### src/rtl/alu_seq_param.sv
// Sequential WIDTH-bit ALU (ADD/SUB/MUL/DIV) behind a start/busy/done handshake.
// ADD/SUB finish in one cycle. MUL (shift-add) and DIV (restoring) retire one bit per cycle.
module alu_seq_param #(
  parameter int WIDTH = 8
) (
  input  logic               clk,
  input  logic               reset,
  input  logic               start,
  input  logic [1:0]         op,
  input  logic [WIDTH-1:0]   a,
  input  logic [WIDTH-1:0]   b,
  output logic               busy,
  output logic               done,
  output logic [2*WIDTH-1:0] result,
  output logic               carry,
  output logic               zero,
  output logic               div_by_zero
);
  localparam int CW = $clog2(WIDTH + 1);
  localparam logic [CW-1:0] LAST_CNT = CW'(WIDTH);

  typedef enum logic [1:0] {
    OP_ADD = 2'b00,
    OP_SUB = 2'b01,
    OP_MUL = 2'b10,
    OP_DIV = 2'b11
  } op_e;

  typedef enum logic {
    S_IDLE = 1'b0,
    S_RUN  = 1'b1
  } state_e;

  // One restoring step: shift the next dividend bit into the remainder, keep the difference if it fits.
  function automatic logic [2*WIDTH-1:0] div_step(
    input logic [WIDTH-1:0] rem,
    input logic [WIDTH-1:0] quo,
    input logic [WIDTH-1:0] dvsr
  );
    logic [WIDTH:0]   shifted;
    logic [WIDTH-1:0] diff;
    shifted = {rem, quo[WIDTH-1]};
    diff    = shifted[WIDTH-1:0] - dvsr;
    if (shifted >= {1'b0, dvsr}) begin
      div_step = {diff, quo[WIDTH-2:0], 1'b1};
    end else begin
      div_step = {shifted[WIDTH-1:0], quo[WIDTH-2:0], 1'b0};
    end
  endfunction

  state_e               r_state;
  state_e               w_state_nxt;
  op_e                  r_op;
  logic [WIDTH-1:0]     r_a;
  logic [WIDTH-1:0]     r_b;
  logic [CW-1:0]        r_cnt;
  logic [2*WIDTH-1:0]   r_acc;
  logic [2*WIDTH-1:0]   r_mcand;
  logic [WIDTH-1:0]     r_mplier;
  logic [WIDTH-1:0]     r_rem;
  logic [WIDTH-1:0]     r_quo;

  logic                 w_start;
  logic                 w_finish;
  logic                 w_last;
  logic                 w_b_zero;
  logic [WIDTH:0]       w_sum;
  logic [WIDTH:0]       w_diff;
  logic [2*WIDTH-1:0]   w_div_nxt;
  logic [2*WIDTH-1:0]   w_result;
  logic                 w_carry;
  logic                 w_dbz;

  assign w_b_zero  = (r_b == {WIDTH{1'b0}});
  assign w_sum     = {1'b0, r_a} + {1'b0, r_b};
  assign w_diff    = {1'b0, r_a} - {1'b0, r_b};
  assign w_div_nxt = div_step(r_rem, r_quo, r_b);
  // Single-cycle ops and the divide-by-zero exit finish on the first RUN cycle.
  assign w_last    = (r_op == OP_ADD) || (r_op == OP_SUB) ||
                     ((r_op == OP_DIV) && w_b_zero) || (r_cnt == LAST_CNT);

  // State register
  always_ff @(posedge clk or posedge reset) begin
    if (reset) begin
      r_state <= S_IDLE;
    end else begin
      r_state <= w_state_nxt;
    end
  end

  // Next-state logic and accept/finish strobes
  always_comb begin
    w_state_nxt = r_state;
    w_start     = 1'b0;
    w_finish    = 1'b0;
    case (r_state)
      S_IDLE: begin
        if (start) begin
          w_state_nxt = S_RUN;
          w_start     = 1'b1;
        end else begin
          w_state_nxt = S_IDLE;
        end
      end
      S_RUN: begin
        if (w_last) begin
          w_state_nxt = S_IDLE;
          w_finish    = 1'b1;
        end else begin
          w_state_nxt = S_RUN;
        end
      end
      default: begin
        w_state_nxt = S_IDLE;
      end
    endcase
  end

  // Operand capture and the per-cycle MUL/DIV iteration
  always_ff @(posedge clk or posedge reset) begin
    if (reset) begin
      r_op     <= OP_ADD;
      r_a      <= {WIDTH{1'b0}};
      r_b      <= {WIDTH{1'b0}};
      r_cnt    <= {CW{1'b0}};
      r_acc    <= {(2*WIDTH){1'b0}};
      r_mcand  <= {(2*WIDTH){1'b0}};
      r_mplier <= {WIDTH{1'b0}};
      r_rem    <= {WIDTH{1'b0}};
      r_quo    <= {WIDTH{1'b0}};
    end else if (w_start) begin
      r_op     <= op_e'(op);
      r_a      <= a;
      r_b      <= b;
      r_cnt    <= {CW{1'b0}};
      r_acc    <= {(2*WIDTH){1'b0}};
      r_mcand  <= {{WIDTH{1'b0}}, a};
      r_mplier <= b;
      r_rem    <= {WIDTH{1'b0}};
      r_quo    <= a;
    end else if ((r_state == S_RUN) && !w_last) begin
      r_cnt <= r_cnt + {{(CW-1){1'b0}}, 1'b1};
      if (r_op == OP_MUL) begin
        if (r_mplier[0]) begin
          r_acc <= r_acc + r_mcand;
        end else begin
          r_acc <= r_acc;
        end
        r_mcand  <= {r_mcand[2*WIDTH-2:0], 1'b0};
        r_mplier <= {1'b0, r_mplier[WIDTH-1:1]};
      end else begin
        r_rem <= w_div_nxt[2*WIDTH-1:WIDTH];
        r_quo <= w_div_nxt[WIDTH-1:0];
      end
    end else begin
      r_cnt <= r_cnt;
    end
  end

  // Final result and flags, selected by the captured opcode
  always_comb begin
    w_result = {(2*WIDTH){1'b0}};
    w_carry  = 1'b0;
    w_dbz    = 1'b0;
    case (r_op)
      OP_ADD: begin
        w_result = {{(WIDTH-1){1'b0}}, w_sum};
        w_carry  = w_sum[WIDTH];
      end
      OP_SUB: begin
        w_result = {{WIDTH{1'b0}}, w_diff[WIDTH-1:0]};
        w_carry  = w_diff[WIDTH];
      end
      OP_MUL: begin
        w_result = r_acc;
      end
      OP_DIV: begin
        if (w_b_zero) begin
          w_result = {r_a, {WIDTH{1'b1}}};
          w_dbz    = 1'b1;
        end else begin
          w_result = {r_rem, r_quo};
        end
      end
      default: begin
        w_result = {(2*WIDTH){1'b0}};
      end
    endcase
  end

  // Registered handshake and result outputs; results hold until the next completion
  always_ff @(posedge clk or posedge reset) begin
    if (reset) begin
      busy        <= 1'b0;
      done        <= 1'b0;
      result      <= {(2*WIDTH){1'b0}};
      carry       <= 1'b0;
      zero        <= 1'b0;
      div_by_zero <= 1'b0;
    end else begin
      busy <= (w_state_nxt == S_RUN);
      done <= w_finish;
      if (w_finish) begin
        result      <= w_result;
        carry       <= w_carry;
        zero        <= (w_result == {(2*WIDTH){1'b0}});
        div_by_zero <= w_dbz;
      end else begin
        result      <= result;
      end
    end
  end

endmodule

### config.mk
export PLATFORM = ihp-sg13g2
export DESIGN_NAME = alu_seq_param
export DESIGN_NICKNAME = d
export VERILOG_FILES = /design/src/rtl/alu_seq_param.sv
export SDC_FILE = /design/constraint.sdc
export NUM_CORES = 1
export LEC_CHECK = 0
export BUFFER_PORTS_ARGS = -buffer_cell sg13g2_buf_2
export CAP_MARGIN = 10
export CORE_ASPECT_RATIO = 0.5
export CORE_MARGIN = 20
export CORE_UTILIZATION = 25
export DETAILED_ROUTE_END_ITERATION = 10
export SKIP_LAST_GASP = 1
export SLEW_MARGIN = 20
export SYNTH_ARGS = -nofsm -noshare
export SYNTH_HDL_FRONTEND = slang
export SYNTH_SLANG_ARGS = --single-unit
### constraint.sdc
create_clock -name clk -period 2.2 [get_ports clk]
set_input_delay 0 -clock clk [delete_from_list [all_inputs] [get_ports clk]]
set_output_delay 0 -clock clk [all_outputs]
set_load 0.05 [all_outputs]
==> results.sh, run 1 <==
export IMPL_outcome="finished, violations left"
export IMPL_failed_checks="max-fanout violations"
export IMPL_tightest_slew_ps=380
export IMPL_place_inst=829
export IMPL_ys_seq_elements=99
export IMPL_fp_dieArea_sq_mm=0.0650
export IMPL_clock_power_share_pct=20.2
export IMPL_slowest_stage="or4_1"
export IMPL_cp_max_fo=5
export IMPL_wl_per_cell_um=26.9
export IMPL_p_leak_uw=2.04
export IMPL_drive_above_1_share_pct=8.43
export IMPL_clockBufferDepth=2
export IMPL_gp_congestion=0.468
export IMPL_htree_levels=4
export IMPL_critical_path_required_ps=2290
export IMPL_power_switching_uw=2870
export IMPL_setup_slack_ps=212
export IMPL_setup_viol_count_final=0
export IMPL_yosysSeqAreaShare_pct=42.8
export IMPL_clock_latency_ps=220
export IMPL_drt_metal2_wl_mm=13.3
export IMPL_p_comb_share_pct=35.8
export IMPL_ant_nets=0
export IMPL_yosysWarnings=1
export IMPL_clock_sinks=99
export IMPL_syn_nets=805
export IMPL_cts_root_buf="buf_16"
export IMPL_dieWidth_um=341
export IMPL_route_metal3_wl_mm=9.43
export IMPL_gr_total_overflow=0
export IMPL_worst_path_largest_cell_delay_ps=260
export IMPL_drtIter0Drc=468
export IMPL_vias=5652
export IMPL_netlist_instances=784
export IMPL_fin_skew_ps=5.94
export IMPL_first_global_vias=5554
export IMPL_holdCritPathClass="in -> reg"
export IMPL_fin_nets=888
export IMPL_fanout_violations=1
export IMPL_netlist_cell_type_count=35
export IMPL_hold_viol_final=0
export IMPL_die_h_um=191
export IMPL_path_clk_slew_ps=30
export IMPL_critPathMostFrequentCell="a221oi_1"
export IMPL_p_seq_share_pct=44.0
export IMPL_critPathKind="reg -> reg"
export IMPL_period_share_pct=90.4
export IMPL_synth_area_sq_mm=0.0113
export IMPL_core_area_sq_mm=0.0443
export IMPL_diodes=0
export IMPL_rsz0062_at_grt="false"
export IMPL_p_int_uw=5560
export IMPL_syn_avg_cell_area_sq_um=14.5
export IMPL_wirelength_mm=23.7
export IMPL_period_minus_slack_ps=1990
export IMPL_rows=39
export IMPL_cp_top_family="compound AO/OA/AOI/OAI gates"
export IMPL_cts_buffers=17
export IMPL_grt_usage_pct=4.82
export IMPL_wl_metal4_um=894
export IMPL_cp_num_buf_inv=0
export IMPL_vias_per_cell=6.44
export IMPL_pre_cts_slack_ps=198
export IMPL_nWellTaps=0
export IMPL_finalNonFillerCells=878
export IMPL_drc=0
export IMPL_grt_max_degree=17
export IMPL_endpoint_kind="register"
export IMPL_syn2layout_area_growth_pct=11.7
export IMPL_max_freq_mhz=503
export IMPL_finalSetupTns_ps=0
export IMPL_crit_arrival_ps=2080
export IMPL_peakVddDrop_uv=11700
export IMPL_path_cells="nand2_2 > o21ai_1 > o21ai_1 > a221oi_1 > nor4_1 > nor3_2 > a221oi_1 > or4_1 > nor4_1 > a221oi_1 > a22oi_1"
export IMPL_hpwl_mm=18.3
export IMPL_max_cap_violations=0
export IMPL_slew_headroom_pct=84.9
export IMPL_antenna_found_initial=0
export IMPL_whs_ps=7.20
export IMPL_powerDensity_mw_per_mm2=666
export IMPL_cts_tree="done"
export IMPL_portBuffers=41
export IMPL_io_pins=42
export IMPL_critPathLaunchType="register"
export IMPL_drt_first_pass_iters=5
export IMPL_switching_share_pct=34.1
export IMPL_initial_core_util_pct=25.6
export IMPL_slew_violations=0
export IMPL_grt_pass1_wl_mm=37.1
## final timing paths
kind	from	end	slack [ps]	cells past startpoint
max reg2reg	r_mcand[0]	r_acc[15]	210	11
min	a[4]	r_mcand[4]	7	3
min in group asynchronous	reset	result[8]	150	2
max in group asynchronous	reset	r_mplier[0]	1320	5
min reg2reg	result[11]	result[11]	290	2
max	r_mcand[0]	r_acc[15]	210	11
## worst reg2reg max path, stage delays in order (launching register included)
cell and delay, ps:
dfrbpq_1 220, nand2_2 90, o21ai_1 200, o21ai_1 150
a221oi_1 250, nor4_1 110, nor3_2 170, a221oi_1 120
or4_1 260, nor4_1 140, a221oi_1 70, a22oi_1 90
## logic make-up (layout without fill, tap and decap cells)
group	count (synthesis)	in the layout	synth area share [%]
compound gates	208	208	17.7
xor+xnor	44	44	5.64
buf+inv	110	204	8.13
flops	99	99	42.8
mux	13	13	2.11
simple gates	310	310	23.6
## cells in the mapped netlist (all sizes together)
| library cell | count | area share [%] |
|---|---|---|
| buf | 69 | 6.2 |
| and2 | 19 | 1.5 |
| or3 | 3 | 0.34 |
| nor4 | 10 | 1.2 |
| nand3b | 5 | 0.56 |
| o21ai | 111 | 8.9 |
| xor2 | 12 | 1.5 |
| a221oi | 9 | 1.2 |
| nand3 | 31 | 2.5 |
| a21o | 12 | 1.3 |
| and4 | 4 | 0.51 |
| nor2 | 61 | 4.0 |
| nor3 | 21 | 1.7 |
| dfrbpq | 99 | 43 |
| xnor2 | 32 | 4.1 |
| or2 | 10 | 0.83 |
| nand4 | 9 | 0.86 |
| and3 | 2 | 0.22 |
| nor2b | 9 | 0.72 |
| or4 | 4 | 0.54 |
| a22oi | 15 | 1.4 |
| nand2 | 105 | 6.8 |
| a21oi | 61 | 4.9 |
| mux2 | 13 | 2.1 |
| inv | 41 | 2.0 |
| nand2b | 17 | 1.4 |
## area by class of cell
type / instances / area, sq um
Inverter: 41 / 223
Clock buffer: 17 / 771
Multi-Input combinational cell: 575 / 5570
Sequential cell: 99 / 4850
Timing Repair Buffer: 133 / 1180
Clock inverter: 13 / 70.8
Fill cell: 2988 / 31600
## flip-flops by register name, summed over array words and instances, names as in the netlist
signal	count
r_cnt	4
div_by_zero	1
r_a	8
done	1
r_op	2
carry	1
r_quo	8
busy	1
r_acc	16
result	16
zero	1
r_mcand	16
r_b	8
r_rem	8
r_mplier	8
## cells in the final DEF, fill, tap and decap left out
| master | synthesis | final |
|---|---|---|
| o21ai_1 | 111 | 111 |
| nand2_1 | 103 | 103 |
| dfrbpq_1 | 99 | 99 |
| buf_1 | 48 | 75 |
| a21oi_1 | 61 | 60 |
| nor2_1 | 59 | 59 |
| inv_1 | 41 | 54 |
| buf_2 | 10 | 43 |
| xnor2_1 | 32 | 32 |
| nand3_1 | 31 | 31 |
| nor3_1 | 20 | 20 |
| and2_1 | 19 | 19 |
| nand2b_1 | 17 | 17 |
| buf_16 | 0 | 17 |
| a22oi_1 | 15 | 15 |
| dlygate4sd3_1 | 0 | 15 |
| xor2_1 | 12 | 12 |
| a21o_1 | 12 | 12 |
| mux2_1 | 11 | 11 |
| nor2b_1 | 9 | 9 |
| a221oi_1 | 9 | 9 |
| nand4_1 | 9 | 9 |
| nor4_1 | 8 | 8 |
| or2_1 | 8 | 8 |
| nand3b_1 | 5 | 5 |
| and4_1 | 4 | 4 |
| or3_1 | 3 | 3 |
| nor2_2 | 2 | 2 |
| or2_2 | 2 | 2 |
| nand2_2 | 2 | 2 |
| nor4_2 | 2 | 2 |
| or4_1 | 2 | 2 |
| mux2_2 | 2 | 2 |
| and3_1 | 2 | 2 |
| or4_2 | 2 | 2 |
| nor3_2 | 1 | 1 |
| a21oi_2 | 0 | 1 |
## metal layers
layer / part of all wire (%) / global-route usage (%)
Metal5: 0.25 / 0
Metal4: 3.8 / 0.146
Metal3: 40 / 6.91
Metal2: 56 / 12.9
## repair_timing
action,CTS,global route
endpoints found under the hold margin,28,0
hold buffers,15,0
resized for setup,0,1
setup buffers,0,4
endpoints found under the setup margin,0,3
## stage by stage
step | instance area (sq um) | util (%) | total power (uW)
after global routing | 12700 | 28.6 | 8890
after CTS | 12600 | 28.5 | 8430
after global placement | 11500 | 26.0 | 6610
after detailed placement | 11500 | 26.1 | 6690
after floorplan | 11300 | - | 5960
final | 12700 | 28.6 | 8440
## power groups by stage
stage / Combinational, uW / Sequential (uW) / Clock, uW
finish: 3020 / 3710 / 1710
global route: 3320 / 3770 / 1800
CTS: 2990 / 3710 / 1720
detailed placement: 2960 / 3730 / 0
global placement: 2910 / 3710 / 0
floorplan: 2250 / 3710 / 0
Power figures use the tool's default switching activity.
==> run 2, diff against run 1 <==
CORE_MARGIN = not set   (was 20)
CORE_UTILIZATION = 61   (was 25)
PLACE_DENSITY = 0.82   (was not set)
==> results.sh, run 2 (same netlist as run 1, synthesis figures left out) <==
export IMPL_period_share_pct=90.9
export IMPL_vias_per_cell=6.71
export IMPL_max_freq_mhz=500
export IMPL_drt_first_pass_iters=5
export IMPL_grt_pass1_wl_mm=37.2
export IMPL_rows=25
export IMPL_hpwl_mm=17.2
export IMPL_portBuffers=41
export IMPL_finalSetupTns_ps=0
export IMPL_endpoint_kind="register"
export IMPL_reg_top3="r_acc: 16 flops, r_mcand: 16 flops, result: 16 flops"
export IMPL_top_layer_used="Metal5"
export IMPL_peakVddDrop_uv=15500
export IMPL_final_cell_mix="o21ai_1 (111), nand2_1 (103), dfrbpq_1 (99), buf_1 (63), a21oi_1 (61)"
export IMPL_gr_total_overflow=0
export IMPL_antenna_found_initial=0
export IMPL_critPathLaunchType="register"
export IMPL_place_inst=820
export IMPL_wl_per_cell_um=26.5
export IMPL_cp_top_family="simple AND/OR/NAND/NOR gates"
export IMPL_route_metal3_wl_mm=10.2
export IMPL_cp_num_buf_inv=1
export IMPL_die_h_um=131
export IMPL_fin_skew_ps=8.95
export IMPL_cts_buffers=17
export IMPL_ant_nets=0
export IMPL_p_leak_uw=0.432
export IMPL_tightest_slew_ps=377
export IMPL_drc=0
export IMPL_worst_path_largest_cell_delay_ps=240
export IMPL_whs_path_depth=3
export IMPL_io_pins=42
export IMPL_gp_congestion=0.456
export IMPL_cts_tree="done"
export IMPL_clockBufferDepth=2
export IMPL_hold_viol_final=0
export IMPL_grt_max_degree=17
export IMPL_dieWidth_um=228
export IMPL_core_area_sq_mm=0.0182
export IMPL_initial_core_util_pct=62.3
export IMPL_vias=5856
export IMPL_syn2layout_area_growth_pct=11.5
export IMPL_slowest_stage="dfrbpq_1"
export IMPL_fp_dieArea_sq_mm=0.0299
export IMPL_crit_cells=12
export IMPL_ff2ff_setup_slack_ps=200
export IMPL_clock_latency_ps=300
export IMPL_fanout_violations=1
export IMPL_fillers=843
export IMPL_critPathMostFrequentCell="o21ai_1"
export IMPL_crit_end="r_acc[14]"
export IMPL_outcome="finished, violations left"
export IMPL_slew_headroom_pct=85.0
export IMPL_holdCritPathClass="in -> reg"
export IMPL_max_cap_violations=0
export IMPL_failed_checks="max-fanout violations"
export IMPL_clock_sinks=99
export IMPL_r2r_end="r_acc[14]"
export IMPL_path_cells="a22oi_1 > o21ai_1 > o21ai_1 > a21oi_1 > nor4_1 > nor3_2 > buf_2 > or4_2 > and4_1 > or4_1 > nand3_1 > a21o_1"
export IMPL_diodes=0
export IMPL_first_global_vias=5688
export IMPL_r2r_cells=12
export IMPL_path_clk_slew_ps=30
export IMPL_fin_total_pwr_uw=8420
export IMPL_rr_startpoint="r_acc[2]"
export IMPL_setup_viol_count_final=0
export IMPL_drt_metal2_wl_mm=11.5
export IMPL_grt_usage_pct=10.5
export IMPL_finalNonFillerCells=873
export IMPL_fin_nets=883
export IMPL_htree_levels=4
export IMPL_cts_root_buf="buf_8"
export IMPL_setup_slack_ps=199
export IMPL_wirelength_mm=23.1
export IMPL_final_common_cell="o21ai_1"
export IMPL_powerDensity_mw_per_mm2=666
export IMPL_nWellTaps=0
export IMPL_crit_arrival_ps=2190
export IMPL_rsz0062_at_grt="false"
export IMPL_drive_above_1_share_pct=8.93
export IMPL_wl_metal4_mm=1.34
export IMPL_critical_path_required_ps=2380
export IMPL_slew_violations=0
export IMPL_pre_cts_slack_ps=229
export IMPL_startpoint="r_acc[2]"
export IMPL_cp_max_fo=7
export IMPL_critPathKind="reg -> reg"
export IMPL_drtIter0Drc=560
export IMPL_period_minus_slack_ps=2000
## run 2: power breakdown
part,internal (uW),switching (uW)
combinational,1150,1860
sequential,3280,458
clock,1110,562
## run 2: worst register-to-register path, stage delays in order (launching register included)
cell	delay [ps]
dfrbpq_1	240
a22oi_1	130
o21ai_1	130
o21ai_1	180
a21oi_1	150
nor4_1	220
nor3_2	70
buf_2	100
or4_2	220
and4_1	120
or4_1	210
nand3_1	40
a21o_1	70
## run 2: final cells by class
| cell class | count | area (sq um) | share of cell area [%] |
|---|---|---|---|
| Clock inverter | 13 | 70.8 | 0.560 |
| Multi-Input combinational cell | 575 | 5560 | 44.0 |
| Sequential cell | 99 | 4850 | 38.4 |
| Inverter | 41 | 223 | 1.77 |
| Timing Repair Buffer | 128 | 1180 | 9.32 |
| Clock buffer | 17 | 749 | 5.93 |
## run 2: what timing repair did
action / CTS / global route
resized for setup: 0 / 1
hold buffers: 18 / 0
endpoints found under the setup margin: 0 / 8
endpoints found under the hold margin: 40 / 0
setup buffers: 0 / 5
## run 2: layer usage
layer / vias up / global-route usage [%]
Metal3: 250 / 16.7
Metal2: 2708 / 25.8
Metal5: - / 0
Metal1: 2896 / -
Metal4: 2 / 0.338
## run 2: how the worst min path moves through the flow
stage                 end  startpoint  slack [ps]
2_1_floorplan      r_a[3]        a[3]         100
3_3_place_gp      r_op[1]       op[1]         160
3_5_place_dp      r_op[1]       op[1]         170
4_1_cts        r_mcand[9]       start          20
5_1_grt        r_mcand[9]       start          50
6_report       r_mcand[8]       start          40
## run 2: stage by stage
stage	area, sq um	utilization [%]	hold slack [ps]
after detailed placement	11500	63.1	172
after floorplan	11300	-	95.6
after global routing	12600	69.5	51.7
final	12600	69.5	41.3
after global placement	11500	63.1	163
after CTS	12600	69.2	23.2
==> run 3, diff against run 2 <==
ABC_CLOCK_PERIOD_IN_PS = 2200   (was not set)
MAX_ROUTING_LAYER = Metal4   (was not set)
==> results.sh, run 3 (same netlist as run 1, synthesis figures left out) <==
export IMPL_nWellTaps=0
export IMPL_wl_per_cell_um=26.5
export IMPL_failed_checks="max-fanout violations"
export IMPL_reg_top3="r_acc: 16 flops, r_mcand: 16 flops, result: 16 flops"
export IMPL_finalSetupTns_ps=0
export IMPL_cts_buffers=17
export IMPL_cts_tree="done"
export IMPL_grt_pass1_wl_mm=37.3
export IMPL_slew_headroom_pct=84.3
export IMPL_ff2ff_setup_slack_ps=200
export IMPL_crit_arrival_ps=2160
export IMPL_drt_metal2_wl_mm=11.4
export IMPL_syn2layout_area_growth_pct=11.5
export IMPL_vias=5871
export IMPL_whs_ps=56.5
export IMPL_rr_startpoint="r_b[0]"
export IMPL_rsz0062_at_grt="false"
export IMPL_drt_first_pass_iters=5
export IMPL_slew_violations=0
export IMPL_clockBufferDepth=2
export IMPL_cp_max_fo=8
export IMPL_tightest_slew_ps=393
export IMPL_fp_dieArea_sq_mm=0.0299
export IMPL_drive_above_1_share_pct=8.93
export IMPL_endpoint_kind="register"
export IMPL_clock_latency_ps=290
export IMPL_critical_path_required_ps=2360
export IMPL_powerDensity_mw_per_mm2=666
export IMPL_grt_util_metal3_pct=16.7
export IMPL_gp_congestion=0.560
export IMPL_fin_total_pwr_uw=8410
export IMPL_vias_per_cell=6.73
export IMPL_io_pins=42
export IMPL_setup_viol_count_final=0
export IMPL_r2r_cells=11
export IMPL_fanout_violations=1
export IMPL_initial_core_util_pct=62.3
export IMPL_rows=25
export IMPL_drc=0
export IMPL_fin_nets=883
export IMPL_busiest_layer="Metal2"
export IMPL_dieWidth_um=228
export IMPL_final_cell_mix="o21ai_1 (111), nand2_1 (103), dfrbpq_1 (99), buf_1 (63), a21oi_1 (61)"
export IMPL_portBuffers=41
export IMPL_diodes=0
export IMPL_first_global_vias=5728
export IMPL_use_metal4_pct=0.338
export IMPL_outcome="finished, violations left"
export IMPL_fin_skew_ps=2.43
export IMPL_hpwl_mm=17.2
export IMPL_period_share_pct=90.7
export IMPL_drtIter0Drc=518
export IMPL_cts_root_buf="buf_8"
export IMPL_htree_levels=4
export IMPL_r2r_end="r_rem[1]"
export IMPL_clock_sinks=99
export IMPL_path_clk_slew_ps=30
export IMPL_critPathKind="reg -> reg"
export IMPL_antenna_found_initial=0
export IMPL_ant_nets=0
export IMPL_final_common_cell="o21ai_1"
export IMPL_grt_max_degree=17
export IMPL_grt_metal2_usage_pct=25.7
export IMPL_hold_viol_final=0
export IMPL_grt_usage_pct=14.5
export IMPL_finalCoreUtilization_pct=69.5
export IMPL_route_metal3_wl_mm=10.2
export IMPL_p_leak_uw=0.432
export IMPL_peakVddDrop_uv=15400
export IMPL_gr_total_overflow=0
export IMPL_critPathLaunchType="register"
export IMPL_wirelength_mm=23.2
export IMPL_wl_metal4_mm=1.47
export IMPL_max_freq_mhz=501
export IMPL_holdCritPathClass="in -> async"
export IMPL_die_h_um=131
export IMPL_core_area_sq_mm=0.0182
export IMPL_period_minus_slack_ps=2000
export IMPL_max_cap_violations=0
run 3: critical path, cell delays in order, from the launching register on:
cell      delay (ps)
dfrbpq_1         270
nor2b_1          200
a221oi_1         150
nor3_1           130
o21ai_1          140
o21ai_1          250
nand4_1          160
nand3_1           90
a21o_2           180
nor2_1            80
xnor2_1          120
o21ai_1           90
run 3: final cells by class:
cell class | instances | area [sq um]
multi-input cells | 575 | 5560
fillers | 843 | 5560
repair buffers | 128 | 1180
inverters | 41 | 223
clock inverters | 13 | 70.8
clock buffers | 17 | 749
flip-flops and latches | 99 | 4850
run 3: metal layers:
metal / up-vias / share of wire [%]
Metal5: - / 0
Metal2: 2706 / 49
Metal4: 0 / 6.4
Metal1: 2895 / -
Metal3: 270 / 44
run 3: stage by stage:
step,area [sq um],setup WS (ps),std cells
2_1_floorplan,11300,287,784
3_3_place_gp,11500,302,820
3_5_place_dp,11500,229,820
4_1_cts,12600,141,868
5_1_grt,12600,8.08,873
6_report,12600,204,873
run 3: repair_timing:
action | CTS | global route
resized for setup | 0 | 1
endpoints found under the setup margin | 0 | 8
setup buffers | 0 | 5
hold buffers | 18 | 0
endpoints found under the hold margin | 40 | 0
run 3: power breakdown:
| group | switching (uW) | internal, uW |
|---|---|---|
| Combinational | 1860 | 1150 |
| Clock | 561 | 1110 |
| Sequential | 455 | 3280 |
run 3: how the worst max path moves through the flow:
| stage | end | cells after the start | slack, ps | from |
|---|---|---|---|---|
| final | r_rem[1] | 11 | 200 | r_b[0] |
| after global routing | r_rem[1] | 11 | 8 | r_b[0] |
| after CTS | r_rem[1] | 11 | 140 | r_b[0] |
| after detailed placement | r_acc[15] | 11 | 230 | r_mcand[0] |
| after global placement | r_acc[15] | 11 | 300 | r_mcand[5] |
| after floorplan | busy | 1 | 290 | reset |
